--- src/rtl/matmul_flags_collector_pkg.sv ---
// Shared constants for the matmul datapath: array geometry and the 2-bit
// flags-collector FSM encodings, also used by the array and the flags register.
package matmul_flags_collector_pkg;

  localparam int DATA_WIDTH = 32;
  localparam int BUS_WIDTH  = 64;
  localparam int MAX_DIM    = BUS_WIDTH / DATA_WIDTH;
  localparam int N          = MAX_DIM * MAX_DIM;

  localparam logic [1:0] ST_IDLE   = 2'd0;
  localparam logic [1:0] ST_RUN    = 2'd1;
  localparam logic [1:0] ST_DRAIN  = 2'd2;
  localparam logic [1:0] ST_COMMIT = 2'd3;

endpackage

--- src/rtl/matmul_flags_sticky_bank.sv ---
// N sticky over/underflow bits; clear beats capture, and only strobes
// qualified by their valid bit are accumulated.
module matmul_flags_sticky_bank #(
  parameter int N = matmul_flags_collector_pkg::N
) (
  input  logic         clk,
  input  logic         rst,
  input  logic         clear,
  input  logic         capture,
  input  logic [N-1:0] valid,
  input  logic [N-1:0] ovf,
  output logic [N-1:0] sticky
);

  always_ff @(posedge clk or posedge rst) begin
    if (rst) begin
      sticky <= '0;
    end else if (clear) begin
      sticky <= '0;
    end else if (capture) begin
      sticky <= sticky | (ovf & valid);
    end
  end

endmodule

--- src/rtl/matmul_flags_collector.sv ---
// Collects per-PE overflow strobes during a matmul, drains, then commits them
// in one write pulse. Define MATMUL_FLAG_COUNT_EN to enable the saturating event counter.
module matmul_flags_collector #(
  parameter int DATA_WIDTH   = matmul_flags_collector_pkg::DATA_WIDTH,
  parameter int BUS_WIDTH    = matmul_flags_collector_pkg::BUS_WIDTH,
  parameter int MAX_DIM      = BUS_WIDTH / DATA_WIDTH,
  parameter int DRAIN_CYCLES = 4,
  parameter int COUNT_WIDTH  = 8,
  localparam int N           = MAX_DIM * MAX_DIM
) (
  input  logic                   clk_i,
  input  logic                   rst_i,
  input  logic                   start_i,
  input  logic                   abort_i,
  input  logic [N-1:0]           pe_valid_i,
  input  logic [N-1:0]           pe_ovf_i,
  input  logic                   done_i,
  output logic                   flags_we_o,
  output logic [N-1:0]           flags_data_o,
  output logic                   busy_o,
  output logic                   any_flag_o,
  output logic [COUNT_WIDTH-1:0] ovf_count_o
);

  import matmul_flags_collector_pkg::*;

  localparam int CNT_W = (DRAIN_CYCLES > 0) ? $clog2(DRAIN_CYCLES + 1) : 1;

  logic [1:0]       state_q;
  logic [CNT_W-1:0] drain_cnt_q;
  logic [N-1:0]     sticky;
  logic             active;
  logic             accept_start;
  logic             do_abort;
  logic             sticky_clear;
  logic             capture;

  assign active       = (state_q == ST_RUN) || (state_q == ST_DRAIN);
  assign accept_start = (state_q == ST_IDLE) && start_i && !abort_i;
  assign do_abort     = active && abort_i;
  assign sticky_clear = accept_start || do_abort;
  assign capture      = active && !abort_i;

  always_ff @(posedge clk_i or posedge rst_i) begin
    if (rst_i) begin
      state_q     <= ST_IDLE;
      drain_cnt_q <= '0;
    end else begin
      case (state_q)
        ST_IDLE: begin
          if (accept_start) state_q <= ST_RUN;
        end
        ST_RUN: begin
          // abort outranks done arriving in the same cycle
          if (abort_i) begin
            state_q <= ST_IDLE;
          end else if (done_i) begin
            if (DRAIN_CYCLES == 0) begin
              state_q <= ST_COMMIT;
            end else begin
              state_q     <= ST_DRAIN;
              drain_cnt_q <= CNT_W'(DRAIN_CYCLES);
            end
          end
        end
        ST_DRAIN: begin
          if (abort_i) begin
            state_q <= ST_IDLE;
          end else begin
            drain_cnt_q <= drain_cnt_q - CNT_W'(1);
            if (drain_cnt_q == CNT_W'(1)) state_q <= ST_COMMIT;
          end
        end
        default: state_q <= ST_IDLE;
      endcase
    end
  end

  matmul_flags_sticky_bank #(.N(N)) u_sticky (
    .clk     (clk_i),
    .rst     (rst_i),
    .clear   (sticky_clear),
    .capture (capture),
    .valid   (pe_valid_i),
    .ovf     (pe_ovf_i),
    .sticky  (sticky)
  );

  assign flags_we_o   = (state_q == ST_COMMIT);
  assign busy_o       = (state_q != ST_IDLE);
  assign flags_data_o = sticky;
  assign any_flag_o   = |sticky;

`ifdef MATMUL_FLAG_COUNT_EN
  localparam int unsigned CNT_MAX = (COUNT_WIDTH >= 32) ? 32'hFFFF_FFFF
                                                        : ((32'd1 << COUNT_WIDTH) - 32'd1);

  logic [COUNT_WIDTH-1:0] count_q;

  function automatic int unsigned popcount(input logic [N-1:0] v);
    int unsigned c;
    c = 0;
    for (int i = 0; i < N; i++) c += {31'd0, v[i]};
    return c;
  endfunction

  function automatic logic [COUNT_WIDTH-1:0] sat_add(input logic [COUNT_WIDTH-1:0] a,
                                                     input int unsigned b);
    int unsigned s;
    s = 32'(a) + b;
    if (s > CNT_MAX) return COUNT_WIDTH'(CNT_MAX);
    return COUNT_WIDTH'(s);
  endfunction

  always_ff @(posedge clk_i or posedge rst_i) begin
    if (rst_i) begin
      count_q <= '0;
    end else if (sticky_clear) begin
      count_q <= '0;
    end else if (capture) begin
      count_q <= sat_add(count_q, popcount(pe_ovf_i & pe_valid_i));
    end
  end

  assign ovf_count_o = count_q;
`else
  assign ovf_count_o = '0;
`endif

endmodule

--- config.mk ---
export PLATFORM = asap7
export DESIGN_NAME = matmul_flags_collector
export DESIGN_NICKNAME = d
export VERILOG_FILES = /design/src/rtl/matmul_flags_collector_pkg.sv /design/src/rtl/matmul_flags_sticky_bank.sv /design/src/rtl/matmul_flags_collector.sv
export SDC_FILE = /design/constraint.sdc
export NUM_CORES = 1
export LEC_CHECK = 0
export BUFFER_PORTS_ARGS = -buffer_cell BUFx2_ASAP7_75t_R
export CELL_PAD_IN_SITES_DETAIL_PLACEMENT = 1
export CELL_PAD_IN_SITES_GLOBAL_PLACEMENT = 2
export CORE_UTILIZATION = 28
export CORNER = TC
export DETAILED_ROUTE_END_ITERATION = 10
export PLACE_DENSITY = 0.81
export SKIP_CTS_REPAIR_TIMING = 1
export SYNTH_ARGS = -nofsm -noshare
export SYNTH_HDL_FRONTEND = slang
export SYNTH_SLANG_ARGS = --single-unit
--- constraint.sdc ---
# times in ps, capacitances in fF
create_clock -name clk_i -period 300 [get_ports clk_i]
set_clock_uncertainty 20 [all_clocks]
set_input_delay 60 -clock clk_i [delete_from_list [all_inputs] [get_ports clk_i]]
set_output_delay 60 -clock clk_i [all_outputs]
set_load 2 [all_outputs]
==> results of run 1 <==
[placed cells by master, fill, tap and decap left out]
| cell | instances |
|---|---|
| DFFASRHQNx1 | 9 |
| OA211x2 | 2 |
| OR3x1 | 2 |
| TIELOx1 | 8 |
| AOI221x1 | 1 |
| NAND2x1 | 3 |
| OA21x2 | 3 |
| AOI21x1 | 4 |
| AO21x2 | 1 |
| AND5x1 | 1 |
| INVx2 | 1 |
| AND4x1 | 1 |
| TIEHIx1 | 9 |
| OAI21x1 | 2 |
| OR4x1 | 1 |
| OR2x2 | 2 |
| OR2x4 | 1 |
| INVx4 | 1 |
| AND4x2 | 3 |
| INVx1 | 11 |
| BUFx3 | 2 |
| AND3x1 | 7 |
| BUFx2 | 23 |
| NOR2x1 | 4 |
[state kept, by name (all words and copies together) (netlist names)]
| register | count |
|---|---|
| state_q | 2 |
| u_sticky.sticky | 4 |
| drain_cnt_q | 3 |
[synthesized netlist by cell type]
cell         instances  area, um^2
INVx1               11       0.481
DFFASRHQNx1          9        3.41
BUFx2                8       0.583
AND3x1               7       0.612
AOI21x1              4       0.467
NOR2x1               4       0.350
AND4x2               3       0.350
NAND2x1              3       0.262
OA21x2               3       0.306
OA211x2              2       0.233
OAI21x1              2       0.233
OR2x2                2       0.175
OR3x1                2       0.175
AND4x1               1       0.102
AND5x1               1       0.117
AO21x2               1       0.102
AOI221x1             1       0.204
BUFx4f               1       0.117
INVx2                1      0.0583
INVx4                1      0.0875
OR2x4                1       0.117
OR4x1                1       0.102
TIEHIx1              1      0.0437
TIELOx1              1      0.0437
[routing by layer]
layer	vias to the layer above	share of wire, %	wire (um)	GRT usage, %
M1	272	-	-	-
M2	329	38	70	7.30
M3	36	48	90	8.41
M4	19	7.0	13	2.07
M5	0	5.9	11	1.97
M6	0	0	0	0
M7	-	0	0	0
[power groups by stage]
stage | registers [uW] | logic [uW] | clock network, uW
2_1_floorplan | 45.8 | 33.7 | 0
5_1_grt | 46.7 | 46.8 | 27.3
3_3_place_gp | 47.5 | 42.4 | 0
3_5_place_dp | 47.7 | 42.7 | 0
6_report | 46.0 | 44.1 | 25.7
4_1_cts | 46.9 | 42.8 | 26.0
[through the flow]
step / area [um^2] / power (uW) / worst slack (ps) / hold slack (ps) / std cells
2_1_floorplan: 9.39 / 79.5 / 68.5 / 37.6 / 86
3_3_place_gp: 11.2 / 89.9 / 52.4 / 41.9 / 136
3_5_place_dp: 11.2 / 90.4 / 51.9 / 41.1 / 136
4_1_cts: 11.5 / 116 / 6.10 / 14.9 / 140
5_1_grt: 11.7 / 121 / 0.347 / 15.3 / 142
6_report: 11.7 / 116 / 7.80 / 13.7 / 142
[layout make-up]
type / instances / area [um^2]
timing repair buffer: 21 / 1.56
inverter: 13 / 0.627
clock buffer: 4 / 0.292
sequential: 9 / 3.41
multi-input combinational: 38 / 3.91
fill: 218 / 18.0
tie: 17 / 0.744
tap: 40 / 1.17
[how the worst min path moves through the flow]
stage	end	slack, ps	from
after floorplan	drain_cnt_q[0]	38	rst_i
after global placement	drain_cnt_q[1]	42	drain_cnt_q[1]
after detailed placement	drain_cnt_q[1]	41	drain_cnt_q[1]
after CTS	state_q[0]	15	rst_i
after global routing	u_sticky.sticky[2]	15	rst_i
final	drain_cnt_q[1]	14	rst_i
[kinds of logic (layout without fill, tap and decap cells)]
group / after synthesis / after routing / synth area share (%)
compound gates: 13 / 13 / 17.7
buf+inv: 22 / 38 / 15.2
flops: 9 / 9 / 39.1
other cells: 2 / 17 / 1.00
simple gates: 25 / 25 / 27.0
==> run summary, run 1 <==
status -> finished clean
drt drc -> 0
Area growth syn-to-layout -> 34.1%
Hold Crit Class -> input pin to async pin
Worst path depth -> 3
Worst Setup SP -> state_q[1]
drt pass-1 iters -> 2
Tcrit/Tclk final -> 97.4%
sw frac -> 37.8%
Top delay family on crit path -> flip-flops
RSZ-0062 raised after global routing -> false
critical path fanouts, max -> 10
gp weighted congestion -> 0.463
post-synth cell types -> 24
clock latency on the worst-skew pair -> 39 ps
worst setup path end -> flags_we_o
Avg Cell Area, Syn -> 0.123 um^2
GR Util All Layers -> 4.02%
H-tree depth -> 1
Worst VDD drop -> 0.00385 V
antenna viol nets, final -> 0
sequential area share after synthesis -> 39.1%
Clock Pin Slew Worst Setup and Hold Paths -> 19 ps
share of cells above drive strength 1 -> 38.2%
crit-path cells -> OR2x4 -> INVx1 -> BUFx2
slowest stage delay, CP -> 93 ps
row count -> 20
vias in the first global route -> 692
via count -> 656
clk root buf -> BUFx2
combinational cell fraction of total power -> 38.0%
Worst slew margin -> 74.0%
gr ovfl total -> 0
sequential share of power -> 39.7%
net switching power -> 43.8 uW
Least-Margin Pin Slew -> 83.1 ps
crit path DAT -> 212 ps
hpwl dp -> 161 um
Yosys Warn Count -> 1
R2R depth -> 4
pin count of the biggest net entering global routing -> 11
Worst Setup End Kind -> output port
I/O Buffers -> 19
crit path kind -> flip-flop to output port
fin nets -> 116
Worst path slowest cell -> DFFASRHQNx1
register-to-register setup slack -> 60 ps
final wirelength -> 186 um
antenna cells -> 0
Pint -> 72.0 uW
Hold Fails Final Rpt -> 0
Power Density -> 9890 mW/mm^2
Max clock buf depth -> 2
Fmax achieved -> 3420 MHz
required time of the critical path -> 220 ps
Post-Syn Area -> 8.73 um^2
fin. max-slew vios -> 0
setup TNS -> 0 ps
Clock Sinks -> 9
1st-iter DRT viols -> 12
Die Area -> 57.5 um^2
Boundary Pins -> 28
vias per cell -> 4.62
max cap viols -> 0
Buf+Inv Stages, Crit Path -> 2
Startpoint Class -> flip-flop
Leak -> 0.00752 uW
worst r2r dst -> drain_cnt_q[2]
Vert. Die Dim -> 7.58 um
Final min period -> 292 ps
wire length per cell -> 1.31 um
Seq cells post-synth -> 9
cts bufs inserted -> 3
core area -> 29.7 um^2
first-pass GRT wire length -> 291 um
Final Util -> 39.4%
CTS tree -> built
Clock power frac -> 22.2%
final setup fails -> 0
Initial Util -> 29.4%
chip width -> 7.58 um
R2R Path Start -> state_q[1]
Post-Syn Instances -> 71
(Power assumes the default switching activity.)
==> run 2, diff against run 1 <==
CORE_UTILIZATION = 29   (was 28)
CTS_BUF_LIST = BUFx2_ASAP7_75t_R   (was unset)
PLACE_DENSITY = 0.83   (was 0.81)
==> run 2 against run 1 <==
Register-to-register slack worse by 6 ps. Hold slack better by 0.64 ps. Final cell count is 1.4% higher. Final area is 1.5% higher. Fmax is 5.9% higher. Setup slack better by 16 ps. Via count is 4.3% higher. Combinational power is 2% higher. Global-route usage is 0.34 points higher. Highest routed layer unchanged.
==> run summary, run 2 (same netlist as run 1, synthesis figures left out) <==
Final Util -> 40.3% (+0.98 points)
max FFs per register -> 4 (unchanged)
grt M2 use -> 8.18% (+0.89 points)
1st-iter DRT viols -> 6 (-6)
crit path DAT -> 196 ps (-16 ps)
Worst slew margin -> 75.0% (+1.0 points)
gp weighted congestion -> 0.459 (-0.93%)
Largest Register -> u_sticky.sticky
RSZ-0062 raised after global routing -> false
Vert. Die Dim -> 7.49 um (-1.3%)
Fmax achieved -> 3630 MHz (+5.9%)
final setup fails -> 0 (unchanged)
Clock Sinks -> 9 (unchanged)
fin. max-slew vios -> 0 (unchanged)
first-pass GRT wire length -> 312 um (+7.2%)
R2R depth -> 5 (+1)
Die Area -> 56.1 um^2 (-2.5%)
clock latency on the worst-skew pair -> 39 ps (about the same)
GR Util M3 -> 9.08% (+0.66 points)
DP Cell Count -> 136 (unchanged)
required time of the critical path -> 220 ps (about the same)
max cap viols -> 0 (unchanged)
core area -> 29.5 um^2 (-0.98%)
row count -> 20 (unchanged)
wire length per cell -> 1.32 um (+0.73%)
Startpoint Class -> flip-flop
Max clock buf depth -> 2 (unchanged)
WL M4 -> 15 um (+15%)
H-tree depth -> 1 (unchanged)
fin nets -> 118 (+1.7%)
Leak -> 0.00788 uW (+4.7%)
worst r2r dst -> drain_cnt_q[2]
vias per cell -> 4.75 (+2.8%)
non-filler cells, final -> 144 (+1.4%)
most common cell after layout, fill and taps aside -> BUFx2
Final min period -> 276 ps (-16.4 ps)
GRT M4 Usage -> 1.89% (-0.18 points)
Power Density -> 9820 mW/mm^2 (-0.70%)
Worst Setup End Kind -> output port
R2R Path Start -> state_q[1]
hpwl dp -> 165 um (+2.6%)
GR peak layer -> M3
final wirelength -> 190 um (+2.2%)
GR Util All Layers -> 4.36% (+0.34 points)
biggest regs -> u_sticky.sticky: 4 flops, drain_cnt_q: 3 flops, state_q: 2 flops
M2 wire length -> 67 um (-4.3%)
gr ovfl total -> 0 (unchanged)
antenna viol nets, final -> 0 (unchanged)
register-to-register setup slack -> 54 ps (-6 ps)
Worst VDD drop -> 0.00410 V (+6.6%)
share of cells above drive strength 1 -> 39.4% (+1.2 points)
clk root buf -> BUFx2
pin count of the biggest net entering global routing -> 11 (unchanged)
Clock Pin Slew Worst Setup and Hold Paths -> 20 ps (about the same)
Hold Fails Final Rpt -> 0 (unchanged)
Tcrit/Tclk final -> 91.9% (-5.5 points)
I/O Buffers -> 19 (unchanged)
most frequent cells in the layout -> BUFx2 (23), INVx1 (11), DFFASRHQNx1 (9), TIEHIx1 (9), TIELOx1 (8)
crit path kind -> flip-flop to output port
drt pass-1 iters -> 2 (unchanged)
critical path fanouts, max -> 7 (-3)
Area growth syn-to-layout -> 36.1%
drt drc -> 0 (unchanged)
Least-Margin Pin Slew -> 79.8 ps (-3.21 ps)
Hold Crit Class -> input pin to async pin
Boundary Pins -> 28 (unchanged)
chip width -> 7.49 um (-1.3%)
vias in the first global route -> 715 (+3.3%)
setup TNS -> 0 ps (unchanged)
antenna cells -> 0 (unchanged)
CTS tree -> built
routed wl M3 -> 95 um (+5.6%)
status -> finished clean
via count -> 684 (+4.3%)
Initial Util -> 29.7% (+0.29 points)
cts bufs inserted -> 3 (unchanged)
==> run 2: cell types whose count changed in the layout (fill, tap and decap cells not counted), sizes merged <==
| cell | delta |
|---|---|
| BUF | +2 |
==> run 2: report_power, final <==
group | switching [uW] | internal, uW
Clock | 12.5 | 13.5
Combinational | 24.5 | 20.6
Sequential | 6.99 | 38.6
Total | 44.1 | 72.6
==> run 2: worst max-delay path by stage <==
| stage | startpoint | depth (start not counted) | slack, ps | to |
|---|---|---|---|---|
| CTS | state_q[0] | 3 | 4 | flags_we_o |
| global route | state_q[1] | 3 | 19 | flags_we_o |
| detailed placement | state_q[0] | 3 | 50 | flags_we_o |
| global placement | state_q[0] | 3 | 53 | flags_we_o |
| floorplan | state_q[0] | 4 | 68 | drain_cnt_q[2] |
| finish | state_q[1] | 3 | 24 | flags_we_o |
==> run 2: per-layer routing <==
| layer | up-vias | part of all wire (%) |
|---|---|---|
| M1 | 276 | - |
| M2 | 350 | 35 |
| M3 | 42 | 50 |
| M4 | 16 | 7.9 |
| M5 | 0 | 5.8 |
| M6 | 0 | 0 |
| M7 | - | 0 |
==> run 2: through the flow <==
step	hold slack, ps	worst slack [ps]	power, uW	instance area [um^2]
2_1_floorplan	37.6	68.5	79.5	9.39
3_3_place_gp	41.6	52.9	89.9	11.2
3_5_place_dp	42.5	50.3	90.4	11.2
4_1_cts	14.2	4.07	116	11.5
5_1_grt	17.0	18.6	122	11.9
6_report	14.3	24.2	117	11.9
==> run 2: area by class of cell <==
| class | count | area (um^2) |
|---|---|---|
| multi-input combinational | 38 | 3.91 |
| tap | 40 | 1.17 |
| fill | 204 | 17.6 |
| inverter | 13 | 0.627 |
| sequential | 9 | 3.41 |
| timing repair buffer | 23 | 1.74 |
| clock buffer | 4 | 0.292 |
| tie | 17 | 0.744 |
==> run 2: worst max-delay path: stages (launching register included) <==
cell and delay (ps):
DFFASRHQNx1 80, OR2x4 45, INVx1 10, BUFx2 21
==> run 3, diff against run 2 <==
PLACE_DENSITY = unset   (was 0.83)
PLACE_DENSITY_LB_ADDON = 0.1   (was unset)
==> run 3 against run 2 <==
Via count up 3.9%. Sequential power up 3%. Critical path depth unchanged. Sequential share of layout area unchanged. Power up 0.29%. First-iteration DRC count up 17%. Sequential cell count unchanged. Wire length up 1.6%. Die area unchanged. Critical endpoint unchanged.
==> run summary, run 3 (same netlist as run 1, synthesis figures left out) <==
fillcell total -> 205 (+0.49%)
chip width -> 7.49 um (unchanged)
fin nets -> 118 (unchanged)
final wirelength -> 193 um (+1.6%)
Die Area -> 56.1 um^2 (unchanged)
final setup fails -> 0 (unchanged)
Worst Setup SP -> state_q[0]
RSZ-0062 raised after global routing -> false
first-pass GRT wire length -> 316 um (+1.3%)
post-placement cell area -> 11.2 um^2 (unchanged)
Boundary Pins -> 28 (unchanged)
Least-Margin Pin Slew -> 80.3 ps (+0.463 ps)
antenna cells -> 0 (unchanged)
fin. max-slew vios -> 0 (unchanged)
Clock Sinks -> 9 (unchanged)
register-to-register setup slack -> 40 ps (-14 ps)
drt pass-1 iters -> 2 (unchanged)
Startpoint Class -> flip-flop
crit path kind -> flip-flop to output port
R2R depth -> 6 (+1)
pin count of the biggest net entering global routing -> 11 (unchanged)
GR Util All Layers -> 4.43% (+0.064 points)
gr ovfl total -> 0 (unchanged)
Worst VDD drop -> 0.00317 V (-23%)
via count -> 711 (+3.9%)
H-tree depth -> 1 (unchanged)
CTS tree -> built
hpwl dp -> 164 um (-0.73%)
vias per cell -> 4.94 (+3.9%)
setup TNS -> 0 ps (unchanged)
core area -> 29.5 um^2 (unchanged)
antenna viol nets, final -> 0 (unchanged)
worst setup margin -> 7.62 ps (-16.5 ps)
Fmax achieved -> 3420 MHz (-5.7%)
clk root buf -> BUFx2
Power Density -> 9850 mW/mm^2 (+0.29%)
clock latency on the worst-skew pair -> 39 ps (about the same)
Tcrit/Tclk final -> 97.5% (+5.5 points)
Worst Setup End Kind -> output port
Worst slew margin -> 74.9% (-0.14 points)
Leak -> 0.00797 uW (+1.1%)
Hold Fails Final Rpt -> 0 (unchanged)
max cap viols -> 0 (unchanged)
Area growth syn-to-layout -> 36.1% (unchanged)
Place WS -> 50.7 ps (+0.446 ps)
Vert. Die Dim -> 7.49 um (unchanged)
cts bufs inserted -> 3 (unchanged)
Hold Crit Class -> input pin to async pin
Final Power -> 117 uW (+0.29%)
status -> finished clean
vias in the first global route -> 723 (+1.1%)
Initial Util -> 29.7% (unchanged)
Final min period -> 292 ps (+16.5 ps)
critical path fanouts, max -> 8 (+1)
wire length per cell -> 1.34 um (+1.6%)
1st-iter DRT viols -> 7 (+1)
biggest regs -> u_sticky.sticky: 4 flops, drain_cnt_q: 3 flops, state_q: 2 flops
R2R Path Start -> state_q[1]
Largest Register -> u_sticky.sticky
max FFs per register -> 4 (unchanged)
row count -> 20 (unchanged)
gp weighted congestion -> 0.478 (+4.3%)
worst r2r dst -> drain_cnt_q[2]
share of cells above drive strength 1 -> 39.4% (unchanged)
crit path DAT -> 212 ps (+17 ps)
I/O Buffers -> 19 (unchanged)
required time of the critical path -> 220 ps (about the same)
drt drc -> 0 (unchanged)
Clock Pin Slew Worst Setup and Hold Paths -> 19 ps (about the same)
most frequent cells in the layout -> BUFx2 (23), INVx1 (11), DFFASRHQNx1 (9), TIEHIx1 (9), TIELOx1 (8)
Finished Cell Area -> 11.9 um^2 (unchanged)
Max clock buf depth -> 2 (unchanged)
most common cell after layout, fill and taps aside -> BUFx2
-- run 3: how the worst max path moves through the flow --
stage,end,slack [ps]
after global placement,flags_we_o,52
final,flags_we_o,8
after detailed placement,flags_we_o,51
after CTS,flags_we_o,5
after global routing,flags_we_o,0.7
after floorplan,drain_cnt_q[2],68
-- run 3: critical path, stage by stage (launching register included) --
cell and delay (ps):
DFFASRHQNx1 90, OR2x4 52, INVx1 10, BUFx2 21
-- run 3: where the power goes --
part	switching (uW)	leakage (uW)	internal, uW	total [uW]
Clock	12.7	0.000273	13.5	26.1
Combinational	23.7	0.00624	20.3	44.0
Sequential	8.33	0.00145	38.6	46.9
-- run 3: final cells by class --
class | instances | area [um^2] | share of cell area, %
Inverter | 13 | 0.627 | 5.28
Tap cell | 40 | 1.17 | 9.82
Tie cell | 17 | 0.744 | 6.26
Timing Repair Buffer | 23 | 1.74 | 14.6
Clock buffer | 4 | 0.292 | 2.45
Multi-Input combinational cell | 38 | 3.91 | 32.9
Sequential cell | 9 | 3.41 | 28.7
-- run 3: through the flow --
step	util, %	instances	hold slack (ps)
2_1_floorplan	-	86	37.6
5_1_grt	40.3	144	17.8
6_report	40.3	144	15.4
4_1_cts	39.2	140	15.7
3_5_place_dp	38.2	136	44.3
3_3_place_gp	38.2	136	45.5
-- run 3: layer usage --
| layer | routed length [um] | global-route usage, % |
|---|---|---|
| M2 | 67 | 8.06 |
| M7 | 0 | 0 |
| M5 | 18 | 3.70 |
| M4 | 9 | 1.23 |
| M6 | 0 | 0 |
| M3 | 98 | 8.80 |
